===== src/rtl/fetch_unit_if.sv =====
// Fetch unit bus bundle: PC update port, instruction memory handshake,
// decode handshake and execute-side redirect/halt controls.
`timescale 1ns/1ps
interface fetch_unit_if #(
  parameter int POINTER_LEN = 16,
  parameter int DATA_LEN    = 16
);
  logic [POINTER_LEN-1:0] instruction_ptr;
  logic                   pc_wr_en;
  logic                   pc_src;
  logic [DATA_LEN-1:0]    pc_data;
  logic                   imem_req;
  logic [POINTER_LEN-1:0] imem_addr;
  logic                   imem_ack;
  logic [DATA_LEN-1:0]    imem_rdata;
  logic [DATA_LEN-1:0]    ir;
  logic                   ir_valid;
  logic                   ir_ready;
  logic                   redirect;
  logic [DATA_LEN-1:0]    redirect_target;
  logic                   halt;
  logic                   fetch_err;

  modport master (
    input  instruction_ptr, imem_ack, imem_rdata, ir_ready, redirect,
           redirect_target, halt,
    output pc_wr_en, pc_src, pc_data, imem_req, imem_addr, ir, ir_valid,
           fetch_err
  );

  modport slave (
    output instruction_ptr, imem_ack, imem_rdata, ir_ready, redirect,
           redirect_target, halt,
    input  pc_wr_en, pc_src, pc_data, imem_req, imem_addr, ir, ir_valid,
           fetch_err
  );
endinterface


===== src/rtl/fetch_unit.sv =====
// Instruction fetch sequencer: fetch -> hold for decode -> PC increment, with
// redirect/drain/load/settle handling. Optional FETCH_TIMEOUT_EN adds an ack timeout.
`timescale 1ns/1ps
module fetch_unit #(
  parameter int POINTER_LEN     = 16,
  parameter int DATA_LEN        = 16,
  parameter int REDIRECT_SETTLE = 2,
  parameter int TIMEOUT         = 64
) (
  input  logic          clk,
  input  logic          rst,
  fetch_unit_if.master  bus
);

  typedef enum logic [2:0] {
    S_IDLE, S_FETCH, S_HOLD, S_INC, S_DRAIN, S_LOAD, S_SETTLE
  } state_t;

  // One counter serves both SETTLE and the ack timeout; they never overlap.
  localparam int CNT_MAX = (REDIRECT_SETTLE > TIMEOUT) ? REDIRECT_SETTLE : TIMEOUT;
  localparam int CNT_W   = $clog2(CNT_MAX + 1);

  state_t                 state_q, state_d;
  logic [POINTER_LEN-1:0] addr_q, addr_d;
  logic [DATA_LEN-1:0]    ir_q, ir_d;
  logic [DATA_LEN-1:0]    tgt_q, tgt_d;
  logic [CNT_W-1:0]       cnt_q, cnt_d;
  logic                   err_q, err_d;
  logic                   settle_done;

  assign settle_done = (int'(cnt_q) + 1) >= REDIRECT_SETTLE;

`ifdef FETCH_TIMEOUT_EN
  logic tmo_hit;
  assign tmo_hit = (int'(cnt_q) + 1) >= TIMEOUT;
`endif

  always_ff @(posedge clk or negedge rst) begin
    if (!rst) begin
      state_q <= S_IDLE;
      addr_q  <= '0;
      ir_q    <= '0;
      tgt_q   <= '0;
      cnt_q   <= '0;
      err_q   <= 1'b0;
    end else begin
      state_q <= state_d;
      addr_q  <= addr_d;
      ir_q    <= ir_d;
      tgt_q   <= tgt_d;
      cnt_q   <= cnt_d;
      err_q   <= err_d;
    end
  end

  always_comb begin
    state_d = state_q;
    addr_d  = addr_q;
    ir_d    = ir_q;
    tgt_d   = tgt_q;
    cnt_d   = '0;
    err_d   = err_q;

    // The newest redirect target always wins, whatever the state.
    if (bus.redirect) tgt_d = bus.redirect_target;

    unique case (state_q)
      S_IDLE: begin
        if (bus.redirect) begin
          state_d = S_LOAD;
        end else if (!bus.halt) begin
          state_d = S_FETCH;
          addr_d  = bus.instruction_ptr;
        end
      end
      S_FETCH: begin
        if (bus.imem_ack) begin
          if (bus.redirect) begin
            state_d = S_LOAD;
          end else begin
            state_d = S_HOLD;
            ir_d    = bus.imem_rdata;
          end
        end
`ifdef FETCH_TIMEOUT_EN
        else if (tmo_hit) begin
          err_d   = 1'b1;
          state_d = bus.redirect ? S_LOAD : S_IDLE;
        end
`endif
        else if (bus.redirect) begin
          state_d = S_DRAIN;
        end
      end
      S_HOLD: begin
        if (bus.redirect)      state_d = S_LOAD;
        else if (bus.ir_ready) state_d = S_INC;
      end
      S_INC: state_d = bus.redirect ? S_LOAD : S_IDLE;
      S_DRAIN: begin
        if (bus.imem_ack) begin
          state_d = S_LOAD;
        end
`ifdef FETCH_TIMEOUT_EN
        else if (tmo_hit) begin
          err_d   = 1'b1;
          state_d = S_LOAD;
        end
`endif
      end
      S_LOAD: state_d = bus.redirect ? S_LOAD : S_SETTLE;
      S_SETTLE: begin
        if (bus.redirect)     state_d = S_LOAD;
        else if (settle_done) state_d = S_IDLE;
        else                  cnt_d   = cnt_q + 1'b1;
      end
      default: state_d = S_IDLE;
    endcase

`ifdef FETCH_TIMEOUT_EN
    if ((state_q == S_FETCH || state_q == S_DRAIN) &&
        (state_d == S_FETCH || state_d == S_DRAIN))
      cnt_d = cnt_q + 1'b1;
`endif
  end

  assign bus.imem_req  = (state_q == S_FETCH) || (state_q == S_DRAIN);
  assign bus.imem_addr = addr_q;
  assign bus.ir        = ir_q;
  assign bus.ir_valid  = (state_q == S_HOLD);
  assign bus.pc_wr_en  = (state_q == S_INC) || (state_q == S_LOAD);
  assign bus.pc_src    = (state_q == S_LOAD);
  assign bus.pc_data   = (state_q == S_LOAD) ? tgt_q : '0;
  assign bus.fetch_err = err_q;

endmodule


===== src/flat_wrapper.sv =====
// flat-port wrapper written by rule: the top's interface ports become plain ports
module fetch_unit_flat 
#(
  parameter int POINTER_LEN     = 16,
  parameter int DATA_LEN        = 16,
  parameter int REDIRECT_SETTLE = 2,
  parameter int TIMEOUT         = 64
)
  (clk, rst, bus_instruction_ptr, bus_imem_ack, bus_imem_rdata, bus_ir_ready, bus_redirect, bus_redirect_target, bus_halt, bus_pc_wr_en, bus_pc_src, bus_pc_data, bus_imem_req, bus_imem_addr, bus_ir, bus_ir_valid, bus_fetch_err);
  fetch_unit_if #(.POINTER_LEN(POINTER_LEN), .DATA_LEN(DATA_LEN)) bus_i ();
  input  logic clk;
  input  logic rst;
  input wire logic [$bits(bus_i.instruction_ptr)-1:0] bus_instruction_ptr;
  input wire logic [$bits(bus_i.imem_ack)-1:0] bus_imem_ack;
  input wire logic [$bits(bus_i.imem_rdata)-1:0] bus_imem_rdata;
  input wire logic [$bits(bus_i.ir_ready)-1:0] bus_ir_ready;
  input wire logic [$bits(bus_i.redirect)-1:0] bus_redirect;
  input wire logic [$bits(bus_i.redirect_target)-1:0] bus_redirect_target;
  input wire logic [$bits(bus_i.halt)-1:0] bus_halt;
  output wire logic [$bits(bus_i.pc_wr_en)-1:0] bus_pc_wr_en;
  output wire logic [$bits(bus_i.pc_src)-1:0] bus_pc_src;
  output wire logic [$bits(bus_i.pc_data)-1:0] bus_pc_data;
  output wire logic [$bits(bus_i.imem_req)-1:0] bus_imem_req;
  output wire logic [$bits(bus_i.imem_addr)-1:0] bus_imem_addr;
  output wire logic [$bits(bus_i.ir)-1:0] bus_ir;
  output wire logic [$bits(bus_i.ir_valid)-1:0] bus_ir_valid;
  output wire logic [$bits(bus_i.fetch_err)-1:0] bus_fetch_err;
  assign bus_i.instruction_ptr = bus_instruction_ptr;
  assign bus_i.imem_ack = bus_imem_ack;
  assign bus_i.imem_rdata = bus_imem_rdata;
  assign bus_i.ir_ready = bus_ir_ready;
  assign bus_i.redirect = bus_redirect;
  assign bus_i.redirect_target = bus_redirect_target;
  assign bus_i.halt = bus_halt;
  assign bus_pc_wr_en = bus_i.pc_wr_en;
  assign bus_pc_src = bus_i.pc_src;
  assign bus_pc_data = bus_i.pc_data;
  assign bus_imem_req = bus_i.imem_req;
  assign bus_imem_addr = bus_i.imem_addr;
  assign bus_ir = bus_i.ir;
  assign bus_ir_valid = bus_i.ir_valid;
  assign bus_fetch_err = bus_i.fetch_err;
  fetch_unit #(.POINTER_LEN(POINTER_LEN), .DATA_LEN(DATA_LEN), .REDIRECT_SETTLE(REDIRECT_SETTLE), .TIMEOUT(TIMEOUT)) u_core (.clk(clk), .rst(rst), .bus(bus_i));
endmodule

===== config.mk =====
export PLATFORM = ihp-sg13g2
export DESIGN_NAME = fetch_unit_flat
export DESIGN_NICKNAME = d
export VERILOG_FILES = /design/src/rtl/fetch_unit_if.sv /design/src/rtl/fetch_unit.sv /design/src/flat_wrapper.sv
export SDC_FILE = /design/constraint.sdc
export NUM_CORES = 1
export LEC_CHECK = 0
export ABC_AREA = 1
export BUFFER_PORTS_ARGS = -buffer_cell sg13g2_buf_2
export CAP_MARGIN = 20
export CORE_MARGIN = 20
export CORE_UTILIZATION = 31
export CTS_CLUSTER_DIAMETER = 30
export DETAILED_ROUTE_END_ITERATION = 7
export SLEW_MARGIN = 30
export SYNTH_ARGS = -nofsm -noshare
export SYNTH_HDL_FRONTEND = slang
export SYNTH_SLANG_ARGS = --single-unit

===== constraint.sdc =====
create_clock -name clk -period 2.5 [get_ports clk]
set_input_delay 0.125 -clock clk [delete_from_list [all_inputs] [get_ports clk]]
set_output_delay 0.125 -clock clk [all_outputs]
set_load 0.02 [all_outputs]

==> results of run 1 <==
==> cells in the mapped netlist (2+ instances only) <==
cell / instances / share of area [%]
sg13g2_dfrbpq_1: 52 / 60
sg13g2_nand2_1: 34 / 5.8
sg13g2_mux2_1: 32 / 14
sg13g2_inv_1: 21 / 2.7
sg13g2_nor2_1: 20 / 3.4
sg13g2_o21ai_1: 17 / 3.6
sg13g2_nand3_1: 11 / 2.4
sg13g2_a21oi_1: 4 / 0.86
sg13g2_buf_1: 4 / 0.69
sg13g2_buf_4: 3 / 1.0
sg13g2_buf_16: 2 / 2.1
sg13g2_buf_2: 2 / 0.43
sg13g2_inv_8: 2 / 0.86
sg13g2_nor2_2: 2 / 0.51
==> registers in the layout, indices dropped and copies added, names as in the netlist <==
| signal | flops |
|---|---|
| u_core.bus.imem_addr | 16 |
| u_core.bus.ir | 16 |
| u_core.cnt_q | 1 |
| u_core.state_q | 3 |
| u_core.tgt_q | 16 |
==> cell type report <==
cell class	count	area (sq um)	share of cell area [%]
tie cells	1	7.26	0.137
clock buffers	9	131	2.47
multi-input cells	125	1340	25.3
repair buffers	124	1090	20.6
clock inverters	4	21.8	0.411
flip-flops and latches	52	2550	48.1
inverters	24	158	2.98
==> placed cells by master, fill, tap and decap left out, drive strengths merged <==
cell type and instances:
nand4 1, buf 133, mux2 32, nand3b 1
a21oi 4, o21ai 17, dfrbpq 52, inv 28
nand3 11, tielo 1, nand2 35, a22oi 1
nor2 22, nor3 1
==> final timing paths <==
path	startpoint	slack [ns]	depth (start not counted)	endpoint
setup / recovery	u_core.state_q[0]	1.04	5	u_core.bus.ir[9]
hold / removal	bus_redirect_target[14]	0.06	3	u_core.tgt_q[14]
setup reg to reg	u_core.state_q[0]	1.04	5	u_core.bus.ir[9]
hold reg to reg	u_core.cnt_q[0]	0.27	1	u_core.cnt_q[0]
max in group asynchronous	rst	1.66	4	u_core.bus.imem_addr[1]
min in group asynchronous	rst	0.14	1	u_core.bus.ir[8]
==> layer usage <==
layer	GRT usage, %	vias to the layer above
Metal5	0	-
Metal4	0	3
Metal3	8.16	11
Metal2	11.5	765
Metal1	-	980
==> kinds of logic after synthesis <==
family | count (synthesis)
and+or+nand+nor | 71
DFF | 52
buffers and inverters | 35
muxes | 32
AOI/OAI and AO/OA | 22
other | 1
==> per-stage QoR <==
stage               setup WS, ns  util (%)  instances
floorplan                   1.42         -        213
global placement            1.03      38.9        326
detailed placement         0.969      38.9        326
CTS                        0.956      40.0        339
global route               0.842      40.0        339
finish                      1.04      40.0        339
==> where the power goes <==
part / total [mW] / internal [mW] / switching [mW]
clock: 0.313 / 0.138 / 0.175
sequential: 1.62 / 1.51 / 0.111
combinational: 0.885 / 0.398 / 0.488
total: 2.82 / 2.05 / 0.773
==> worst max-delay path, cell delays in order, from the launching register on <==
cell and delay (ns):
sg13g2_dfrbpq_1 0.30, sg13g2_inv_8 0.05, sg13g2_nor2_2 0.07, sg13g2_nand4_1 0.51, sg13g2_buf_1 0.25, sg13g2_mux2_1 0.16
==> results by stage, run 1 <==
Status:
- The flow ran to the end, and the final reports show no timing, DRC or antenna violations.

Detailed routing:
- For this run, the detailed router's first-pass iteration total came to 4.
- Dividing the detail-routed wire length by the instance count gives between 20 and 30 um.
- Summed over all layers, the routed wires come to 8680 um.
- The post-route antenna net violation count is 0.
- The routed length on Metal2 is around 4400 um.
- The number of remaining DRC errors is 0.
- Wire segments on Metal3 add up to 4170 um in the final route.
- The highest routed metal layer is Metal5.
- In the detailed route, the total length drawn on Metal4 is 53 um.
- After the first detailed-routing iteration, the DRC count stood at 66.
- The via count is ~1800.
- Dividing the detail-routed via count by the number of cells gives about 5.2.

Clock network:
- The TritonCTS clock tree is built.
- The count of buffers added by post-CTS timing repair for setup is 0.
- In this run, post-CTS hold repair placed 0 buffers.
- At the later pin of the worst-skew pair, clock insertion delay measures 0.23 ns.
- In this run the number of H-tree levels came out at 3.
- The clock passes through at most 2 buffers.
- The clock net in this run drives a total of between 50 and 60 sinks.
- The count of instances resized after the clock tree is built is 0.
- The root buffer selected by CTS is sg13g2_buf_4.
- The clock buffer count from CTS is 9.
- After clock tree synthesis, the clock-pin slew on the worst setup and hold paths is around 0.050 ns.

Die:
- The die footprint is between 20000 and 25000 sq um.
- The number of well taps is 0.
- The die width is between 150 and 200 um.
- In this run the standard cell core region covers between 10000 and 15000 sq um.
- The number of rows created at floorplan is 30.
- The floorplan step set the die height to 157 um.
- In this run the count of I/O pins placed on the die edge is approximately 110.
- The initial core utilization is 32.0%.

Timing:
- The worst slew slack as a fraction of its limit is between 70% and 80%.
- The final setup skew is around 0.0028 ns.
- The final count of hold timing violations is 0.
- The highest attainable clock frequency is 683 MHz.
- The slew at the pin closest to its max-slew limit is between 0.6 and 0.7 ns.
- After layout, the worst path uses approximately three fifths of the clock period.
- Setup repair after global routing left no endpoint under its margin.
- The post-layout minimum cycle time is around 1.5 ns.
- The max-fanout violation count came to 0.
- Summed over all failing endpoints, the final setup total negative slack is 0 ns.
- The number of max-slew violations in the final report was 0.
- The number of setup violations in the final report is 0.
- Hold is met by between 0.05 and 0.06 ns.

Synthesis:
- The count of cell types in the netlist is 21.
- The largest family of logic cells by synthesized area is multiplexers.
- The sequential share of the synthesized area is 60.2%.
- The number of instances in the synthesized netlist is roughly 210.
- The post-synthesis xor/xnor area fraction is 0%.
- In this run, synthesis produced a sequential element count of 52.
- The average footprint of a synthesized cell is 19.9 sq um.
- The synthesized netlist net count is roughly 270.
- The basic-gate share of the synthesized area counting and, or, nand and nor cells is approximately an eighth.
- In the synthesized netlist, mux cells make up a little over an eighth of the area.
- For this run, the number of Yosys warnings is 1.
- The area fraction in compound gates after synthesis is under 10%.
- The most used flip-flop cell after synthesis is sg13g2_dfrbpq_1.
- The cell area after technology mapping is ~4200 sq um.

Layout:
- After routing the design area is roughly 5300 sq um.
- The proportion of layout cells with a drive suffix above 1 is a little over a third.
- The synthesis-to-finish area growth is 25.1%.
- The layout has 819 filler cells.
- The final layout net count is just under 400.
- The total inserted antenna cells is 0.

Global routing:
- Summed over all layers, the global routing overflow is 0.
- The overall track demand over capacity in global routing is between 4 and 5%.
- The initial antenna violation count is 0.
- The number of global-route vias before repair is 1941.
- The first global-routing pass estimated 12800 um of wire.
- Entering global routing, the biggest net connects 9 pins.

Pwr:
- VDD sags by at most 6.43 mV.
- The cell area power density is approximately 530 nW/um^2.
- The post-layout total power is between 2 and 3 mW.
- The standby leakage power is roughly 530 nW.

Critical path:
- The worst setup path is captured at a register.
- STA classifies the critical path startpoint as a register.
- The arrival time of data at the critical path endpoint is 1.58 ns.
- The critical path data required time is around 2.6 ns.
- The type of the worst setup path is reg -> reg.
- The highest fanout seen on the critical path is 8.

Placed design:
- The post-DP HPWL is around 7200 um.
- Routability-driven placement finished with a final weighted congestion of between 0.5 and 0.6.
- The cell area after placement is between 5000 and 6000 sq um.
- The number of port buffers is between 100 and 150.

Flow run:
- Max-cap violations in this run came to 0.

Worst hold path:
- The worst hold-check path type is in -> reg.
Note: power is estimated with default switching activity, not from simulation.
==> run 2, diff against run 1 <==
==> constraint.sdc (replaced) <==
create_clock -name clk -period 1.4 [get_ports clk]
set_input_delay 0.07 -clock clk [delete_from_list [all_inputs] [get_ports clk]]
set_output_delay 0.07 -clock clk [all_outputs]
set_load 0.02 [all_outputs]
==> run 2 against run 1 <==
Power increased by 82%. Die area unchanged. Largest power group unchanged. First-iteration DRC count increased by 76%. Critical endpoint is now bus_pc_data[10].
==> results by stage, run 2 (synthesis results as in run 1) <==
Detailed routing:
- The total iterations of the first detailed-routing run is 4.
- The post-route antenna net violation count is 0.
- The routed design has around 9400 um of wire.
- For this block, the via count after detailed routing is between 1500 and 2000.
- Dividing the detail-routed wire length by the instance count gives about 25 um.
- The iteration-0 DRC count of the detailed router is ~120.
- The number of remaining DRC errors is 0.
- The vias per cell is around 5.

Die:
- In this run the horizontal extent of the chip is 157 um.
- The total area inside the core boundary comes to roughly 13000 sq um.
- The number of primary I/O pins is 107.
- The number of rows created at floorplan is 30.
- The design received a total of 0 well taps at floorplan.
- The vertical extent of the die is about 160 um.
- The die covers 24600 sq um.
- The initial core utilization is approximately a third.

Global routing:
- The first-pass GRT wire length is roughly 14000 um.
- The overall track demand over capacity in global routing is 5.12%.
- Entering global routing, the biggest net connects 9 pins.
- The number of global-route vias before repair is roughly 2000.
- The initial antenna violation count is 0.
- The total overflow left after global routing is 0.

Placed design:
- The weighted congestion reported at the end of routability-driven placement is around 0.54.
- The number of port buffers is around 110.
- The number of cells in the design after placement is 330.
- The post-DP HPWL is approximately 7500 um.

Clock network:
- TritonCTS built the clock tree.
- Clock tree synthesis inserted a total of 9 buffers.
- The clock transition at the registers of the reported paths is roughly 0.06 ns.
- The root buffer selected by CTS is sg13g2_buf_4.
- The clock passes through at most 2 buffers.
- The clock net in this run drives a total of 52 sinks.
- The clock tree synthesis step divided the H-tree into 3 levels.
- For the worst-skew pair, the clock arrives at the later sink with an insertion delay of 0.24 ns.

Timing:
- The number of setup violations in the final report is 0.
- Derived from the worst setup path, the maximum achievable clock frequency is around 810 MHz.
- The final setup skew is 0.00765 ns.
- The number of max-slew violations in the final report came to 0.
- For the pin with the worst max-slew slack, the measured transition is approximately 0.24 ns.
- The worst slew slack as a fraction of its limit is between 90% and 100%.
- The worst path needs about 1.2 ns of the cycle, external delays included.
- The share of the cycle needed by the critical path after routing is 88.4%.
- The final count of hold timing violations is 0.
- Setup repair after global routing left no endpoint under its margin.
- The max-fanout violation count came to 0.
- Adding up every negative setup slack in the final design gives 0 ns.

Flow run:
- Max-cap violations in this run came to 0.

Critical path:
- Measured in cells, the most critical reg-to-reg path has a length of 4.
- The start point of the critical path is u_core.state_q[1].
- The arrival time of data at the critical path endpoint is between 1 and 1.5 ns.
- The worst setup path is captured at an output port.
- In this run the worst setup path terminates at bus_pc_data[10].
- At the worst endpoint, the required time is between 1 and 1.5 ns.
- The type of the worst setup path is reg -> out.
- Setup slack on the worst reg-to-reg path comes out at 0.29 ns.
- The element type at the critical path start is a register.
- The worst register-to-register path ends at u_core.bus.imem_addr[14].
- The worst reg2reg path startpoint is u_core.state_q[2].
- The highest fanout seen on the critical path is 8.

Worst hold path:
- The tightest min-delay check is of the in -> reg type.

Layout:
- The library cell used most frequently in the layout, excluding fill and tap cells, is sg13g2_buf_2.
- The top cell types in the final layout, fill and taps aside, are sg13g2_buf_2 (107), sg13g2_dfrbpq_1 (50), sg13g2_nand2_1 (34), sg13g2_dlygate4sd3_1 (34), sg13g2_mux2_1 (32).
- After the last flow step, the layout net total stands at between 400 and 500.
- From synthesis to final layout, the design area changed by 39.1%.
- The count of cells in the finished layout, fillers not included, comes to between 300 and 400.
- The number of filler cells placed in the layout is 782.
- The repair_antennas step left the layout with diodes totalling 0.
- The proportion of layout cells with a drive suffix above 1 is roughly a third.

Pwr:
- The peak ir drop on the vdd network is ~6.7 mV.
- The cell area power density is roughly 870 nW/um^2.
- The analysis attributes to cell leakage a power of just over 500 nW.

Status:
- The flow ran to the end, and the final reports show no timing, DRC or antenna violations.
## run 2: changes by cell type in the layout (fill, tap and decap cells not counted), sizes merged
| cell | delta |
|---|---|
| buf | +4 |
| dlygate4sd3 | +34 |
## run 2: layout make-up
type                       instances  area, sq um  share of cell area [%]
sequential                        52         2550                    43.3
tie                                1         7.26                   0.123
inverter                          24          160                    2.71
multi-input combinational        125         1340                    22.7
timing repair buffer             162         1680                    28.5
clock buffer                       9          131                    2.22
clock inverter                     4         21.8                   0.370
## run 2: worst min path at each step
stage	start	end	slack, ns	cells after the start
finish	bus_imem_rdata[5]	u_core.bus.ir[5]	0.02	2
global route	bus_imem_rdata[3]	u_core.bus.ir[3]	-0.0007	2
CTS	bus_imem_rdata[14]	u_core.bus.ir[14]	0.001	2
detailed placement	bus_redirect_target[9]	u_core.tgt_q[9]	0.24	3
global placement	bus_redirect_target[9]	u_core.tgt_q[9]	0.24	3
floorplan	rst	u_core.bus.imem_addr[0]	0.17	0
## run 2: metal layers
metal | global-route usage [%] | vias to the layer above | wire length (um) | part of all wire (%)
Metal1 | - | 1056 | - | -
Metal2 | 12.7 | 807 | 5120 | 55
Metal3 | 8.32 | 12 | 4230 | 45
Metal4 | 0 | 0 | 39 | 0.42
Metal5 | 0 | - | 0 | 0
## run 2: per-stage QoR
stage / worst slack, ns / instance area, sq um / power, mW / utilization (%) / hold slack (ns)
4_1_cts: 0.0828 / 5590 / 5.16 / 42.2 / 0.000959
5_1_grt: 0.00923 / 5890 / 5.40 / 44.5 / -0.000677
6_report: 0.162 / 5890 / 5.13 / 44.5 / 0.0237
2_1_floorplan: 0.376 / 4230 / 3.88 / - / 0.167
3_5_place_dp: 0.262 / 5170 / 4.55 / 39.1 / 0.236
3_3_place_gp: 0.310 / 5170 / 4.52 / 39.1 / 0.238
## run 2: repair_timing
action,CTS,global route
setup buffers,0,0
setup endpoints to repair,0,13
resized for setup,0,3
endpoints found under the hold margin,16,18
hold buffers,16,18
## run 2: power breakdown
group / switching [mW] / internal [mW]
combinational: 0.881 / 0.762
sequential: 0.204 / 2.70
clock: 0.330 / 0.246
## run 2: worst max-delay path, cell delays in order, from the launching register on
cell and delay (ns):
sg13g2_dfrbpq_2 0.26, sg13g2_inv_8 0.05, sg13g2_nand2_1 0.06, sg13g2_nor2_1 0.13, sg13g2_inv_2 0.08, sg13g2_buf_1 0.14, sg13g2_nor2_1 0.09, sg13g2_buf_2 0.12
==> run 3, diff against run 2 <==
--- a/config.mk
+++ b/config.mk
@@ -8,10 +8,9 @@
 export ABC_AREA = 1
 export BUFFER_PORTS_ARGS = -buffer_cell sg13g2_buf_2
 export CAP_MARGIN = 20
-export CORE_MARGIN = 20
 export CORE_UTILIZATION = 31
-export CTS_CLUSTER_DIAMETER = 30
 export DETAILED_ROUTE_END_ITERATION = 7
+export HOLD_SLACK_MARGIN = 0.12
 export SLEW_MARGIN = 30
 export SYNTH_ARGS = -nofsm -noshare
 export SYNTH_HDL_FRONTEND = slang
==> run 3 against run 2 <==
Power grew 0.91%. Via count grew 5.2%. Largest cell class unchanged. Largest power group unchanged. Clock power shrank 2%. Flip-flop and latch count is the same. Hold slack gained 0.18 ns. Clock skew grew 0.0021 ns. First-iteration DRC count shrank 22%. Worst setup slack gained 0.017 ns.
==> results by stage, run 3 (synthesis results as in run 1) <==
Critical path:
- Of all nets on the critical path, the largest fanout is 8.
- At the worst endpoint, the required time is around 1.3 ns.
- The setup path with the least slack is of type reg -> out.
- STA classifies the critical path startpoint as a register.
- The reg-to-reg setup timing slack is about 0.25 ns.
- Data on the critical path arrives at its endpoint at 1.15 ns.
- The endpoint kind of the worst setup timing path is an output port.

Worst hold path:
- The tightest min-delay check is of the in -> reg type.

Die:
- The number of primary I/O pins is about 110.
- The core region is 13200 sq um.
- From left edge to right edge, the die measures 152 um.
- The number of well taps is 0.
- The initial core utilization is between 30% and 40%.
- The die is roughly 150 um tall.
- The die footprint is about 23000 sq um.
- The number of rows created at floorplan is 30.

Timing:
- The number of max-slew violations in the final report is 0.
- The share of the cycle needed by the critical path after routing is 87.2%.
- After routing, the total negative slack on setup checks comes to 0 ns.
- The post-layout minimum cycle time is around 1.2 ns.
- In this run the tightest slew margin relative to its limit is 91.1%.
- On the final layout, the worst clock skew is a little under 0.01 ns.
- The max-fanout violation count came to 0.
- Static timing analysis puts the maximum clock frequency at 819 MHz.
- The final count of hold timing violations is 0.
- The number of setup violations in the final report is 0.
- The post-route worst hold slack is 0.200 ns.
- The slew at the pin closest to its max-slew limit is ~0.22 ns.
- Across all setup checks in the final design, the least slack found is approximately 0.18 ns.
- Setup repair after global routing left no endpoint under its margin.

Placed design:
- The weighted congestion reported at the end of routability-driven placement is 0.555.
- The post-DP HPWL is around 7300 um.
- The placement-stage worst setup slack is 0.232 ns.
- The number of port buffers is about 110.
- Once placement finished, the instance area stood at ~5200 sq um.

Detailed routing:
- Dividing the detail-routed via count by the number of cells gives between 5 and 6.
- The post-route antenna net violation count is 0.
- The routed length on Metal2 is around 5300 um.
- The iteration-0 DRC count of the detailed router is 91.
- The sum of routed wire length over all layers is ~9500 um.
- The total iterations of the first detailed-routing run is 4.
- The via count is between 1500 and 2000.
- The routed wirelength normalized by instance count is roughly 24 um.
- In the detailed route, the total length drawn on Metal4 is between 50 and 60 um.
- For this run, design rule violations remaining after detail routing come to 0.
- The Metal3 wirelength from detailed routing is roughly 4200 um.

Clock network:
- The source-to-sink clock delay at the later pin of the worst-skew pair is roughly 0.23 ns.
- The clock buffer count from CTS is 9.
- Clock-pin slew was measured on the worst setup and hold paths at 0.06 ns.
- The clock sink count is between 50 and 60.
- The clock passes through at most 2 buffers.
- The count of buffers added by post-CTS timing repair for setup is 0.
- The root buffer selected by CTS is sg13g2_buf_4.
- The TritonCTS clock tree is built.
- The H-tree depth is 3.

Layout:
- Cells with a size suffix above 1 make up 32.7% of the layout.
- The top cell types in the final layout, fill and taps aside, are sg13g2_buf_2 (111), sg13g2_dlygate4sd3_1 (50), sg13g2_dfrbpq_1 (50).
- The final layout net count is ~450.
- The synthesis-to-finish area growth is 45.6%.
- The post-route cell area is 6170 sq um.
- The total inserted antenna cells is 0.
- The number of filler cells placed in the layout is 762.
- The most common cell after layout, fill and taps aside is sg13g2_buf_2.

Global routing:
- The largest net degree at the start of global routing is 9.
- The first global-routing pass estimated 14800 um of wire.
- After global routing the overflow that remains totals 0.
- The initial antenna violation count is 0.
- The number of global-route vias before repair is roughly 2100.
- The overall track demand over capacity in global routing is 5.65%.

Pwr:
- Across the VDD grid, the largest voltage drop is 14.7 mV.
- The standby leakage power is 487 nW.
- The cell area power density is ~840 nW/um^2.
- The post-layout total power is ~5.2 mW.

Flow run:
- The number of max-cap violations is 0.

Status:
- The flow ran to the end, and the final reports show no timing, DRC or antenna violations.
run 3: final cells by class:
type                    count  area (sq um)  area share (%)
clock buffers               9           131            2.12
tie cells                   1          7.26           0.118
flip-flops and latches     52          2550            41.4
clock inverters             4          21.8           0.353
multi-input cells         125          1340            21.8
repair buffers            179          1950            31.7
inverters                  24           158            2.56
run 3: worst paths after layout:
path	start	end	depth (start not counted)
setup / recovery	u_core.state_q[2]	bus_pc_data[4]	6
hold / removal	bus_halt	u_core.bus.imem_addr[2]	4
setup reg to reg	u_core.state_q[2]	u_core.bus.ir[10]	5
hold reg to reg	u_core.cnt_q[0]	u_core.cnt_q[0]	1
max in group asynchronous	rst	u_core.tgt_q[14]	4
min in group asynchronous	rst	u_core.bus.imem_addr[8]	2
run 3: worst max-delay path, cell delays in order (launching register included):
cell and delay [ns]:
sg13g2_dfrbpq_1 0.26, sg13g2_inv_1 0.14, sg13g2_nor2_2 0.11, sg13g2_inv_2 0.09, sg13g2_buf_2 0.13, sg13g2_nor2_1 0.08
sg13g2_buf_2 0.12
run 3: through the flow:
stage | utilization (%) | std cells
detailed placement | 39.4 | 331
global placement | 39.4 | 331
finish | 46.8 | 394
CTS | 46.7 | 394
floorplan | - | 213
global route | 46.8 | 394
run 3: layer usage:
| layer | vias to the layer above | GRT usage, % | share of wire, % |
|---|---|---|---|
| Metal4 | 0 | 0 | 0.57 |
| Metal2 | 871 | 14.5 | 56 |
| Metal3 | 11 | 8.77 | 44 |
| Metal5 | - | 0 | 0 |
| Metal1 | 1091 | - | - |
run 3: power breakdown:
part | switching (mW) | internal [mW]
clock network | 0.320 | 0.246
logic | 0.908 | 0.792
registers | 0.202 | 2.71
total | 1.43 | 3.74
run 3: timing repair:
item                                   in CTS  in global routing
endpoints found under the hold margin      50                  0
setup endpoints to repair                   0                 11
hold buffers                               50                  0
resized for setup                           0                  3
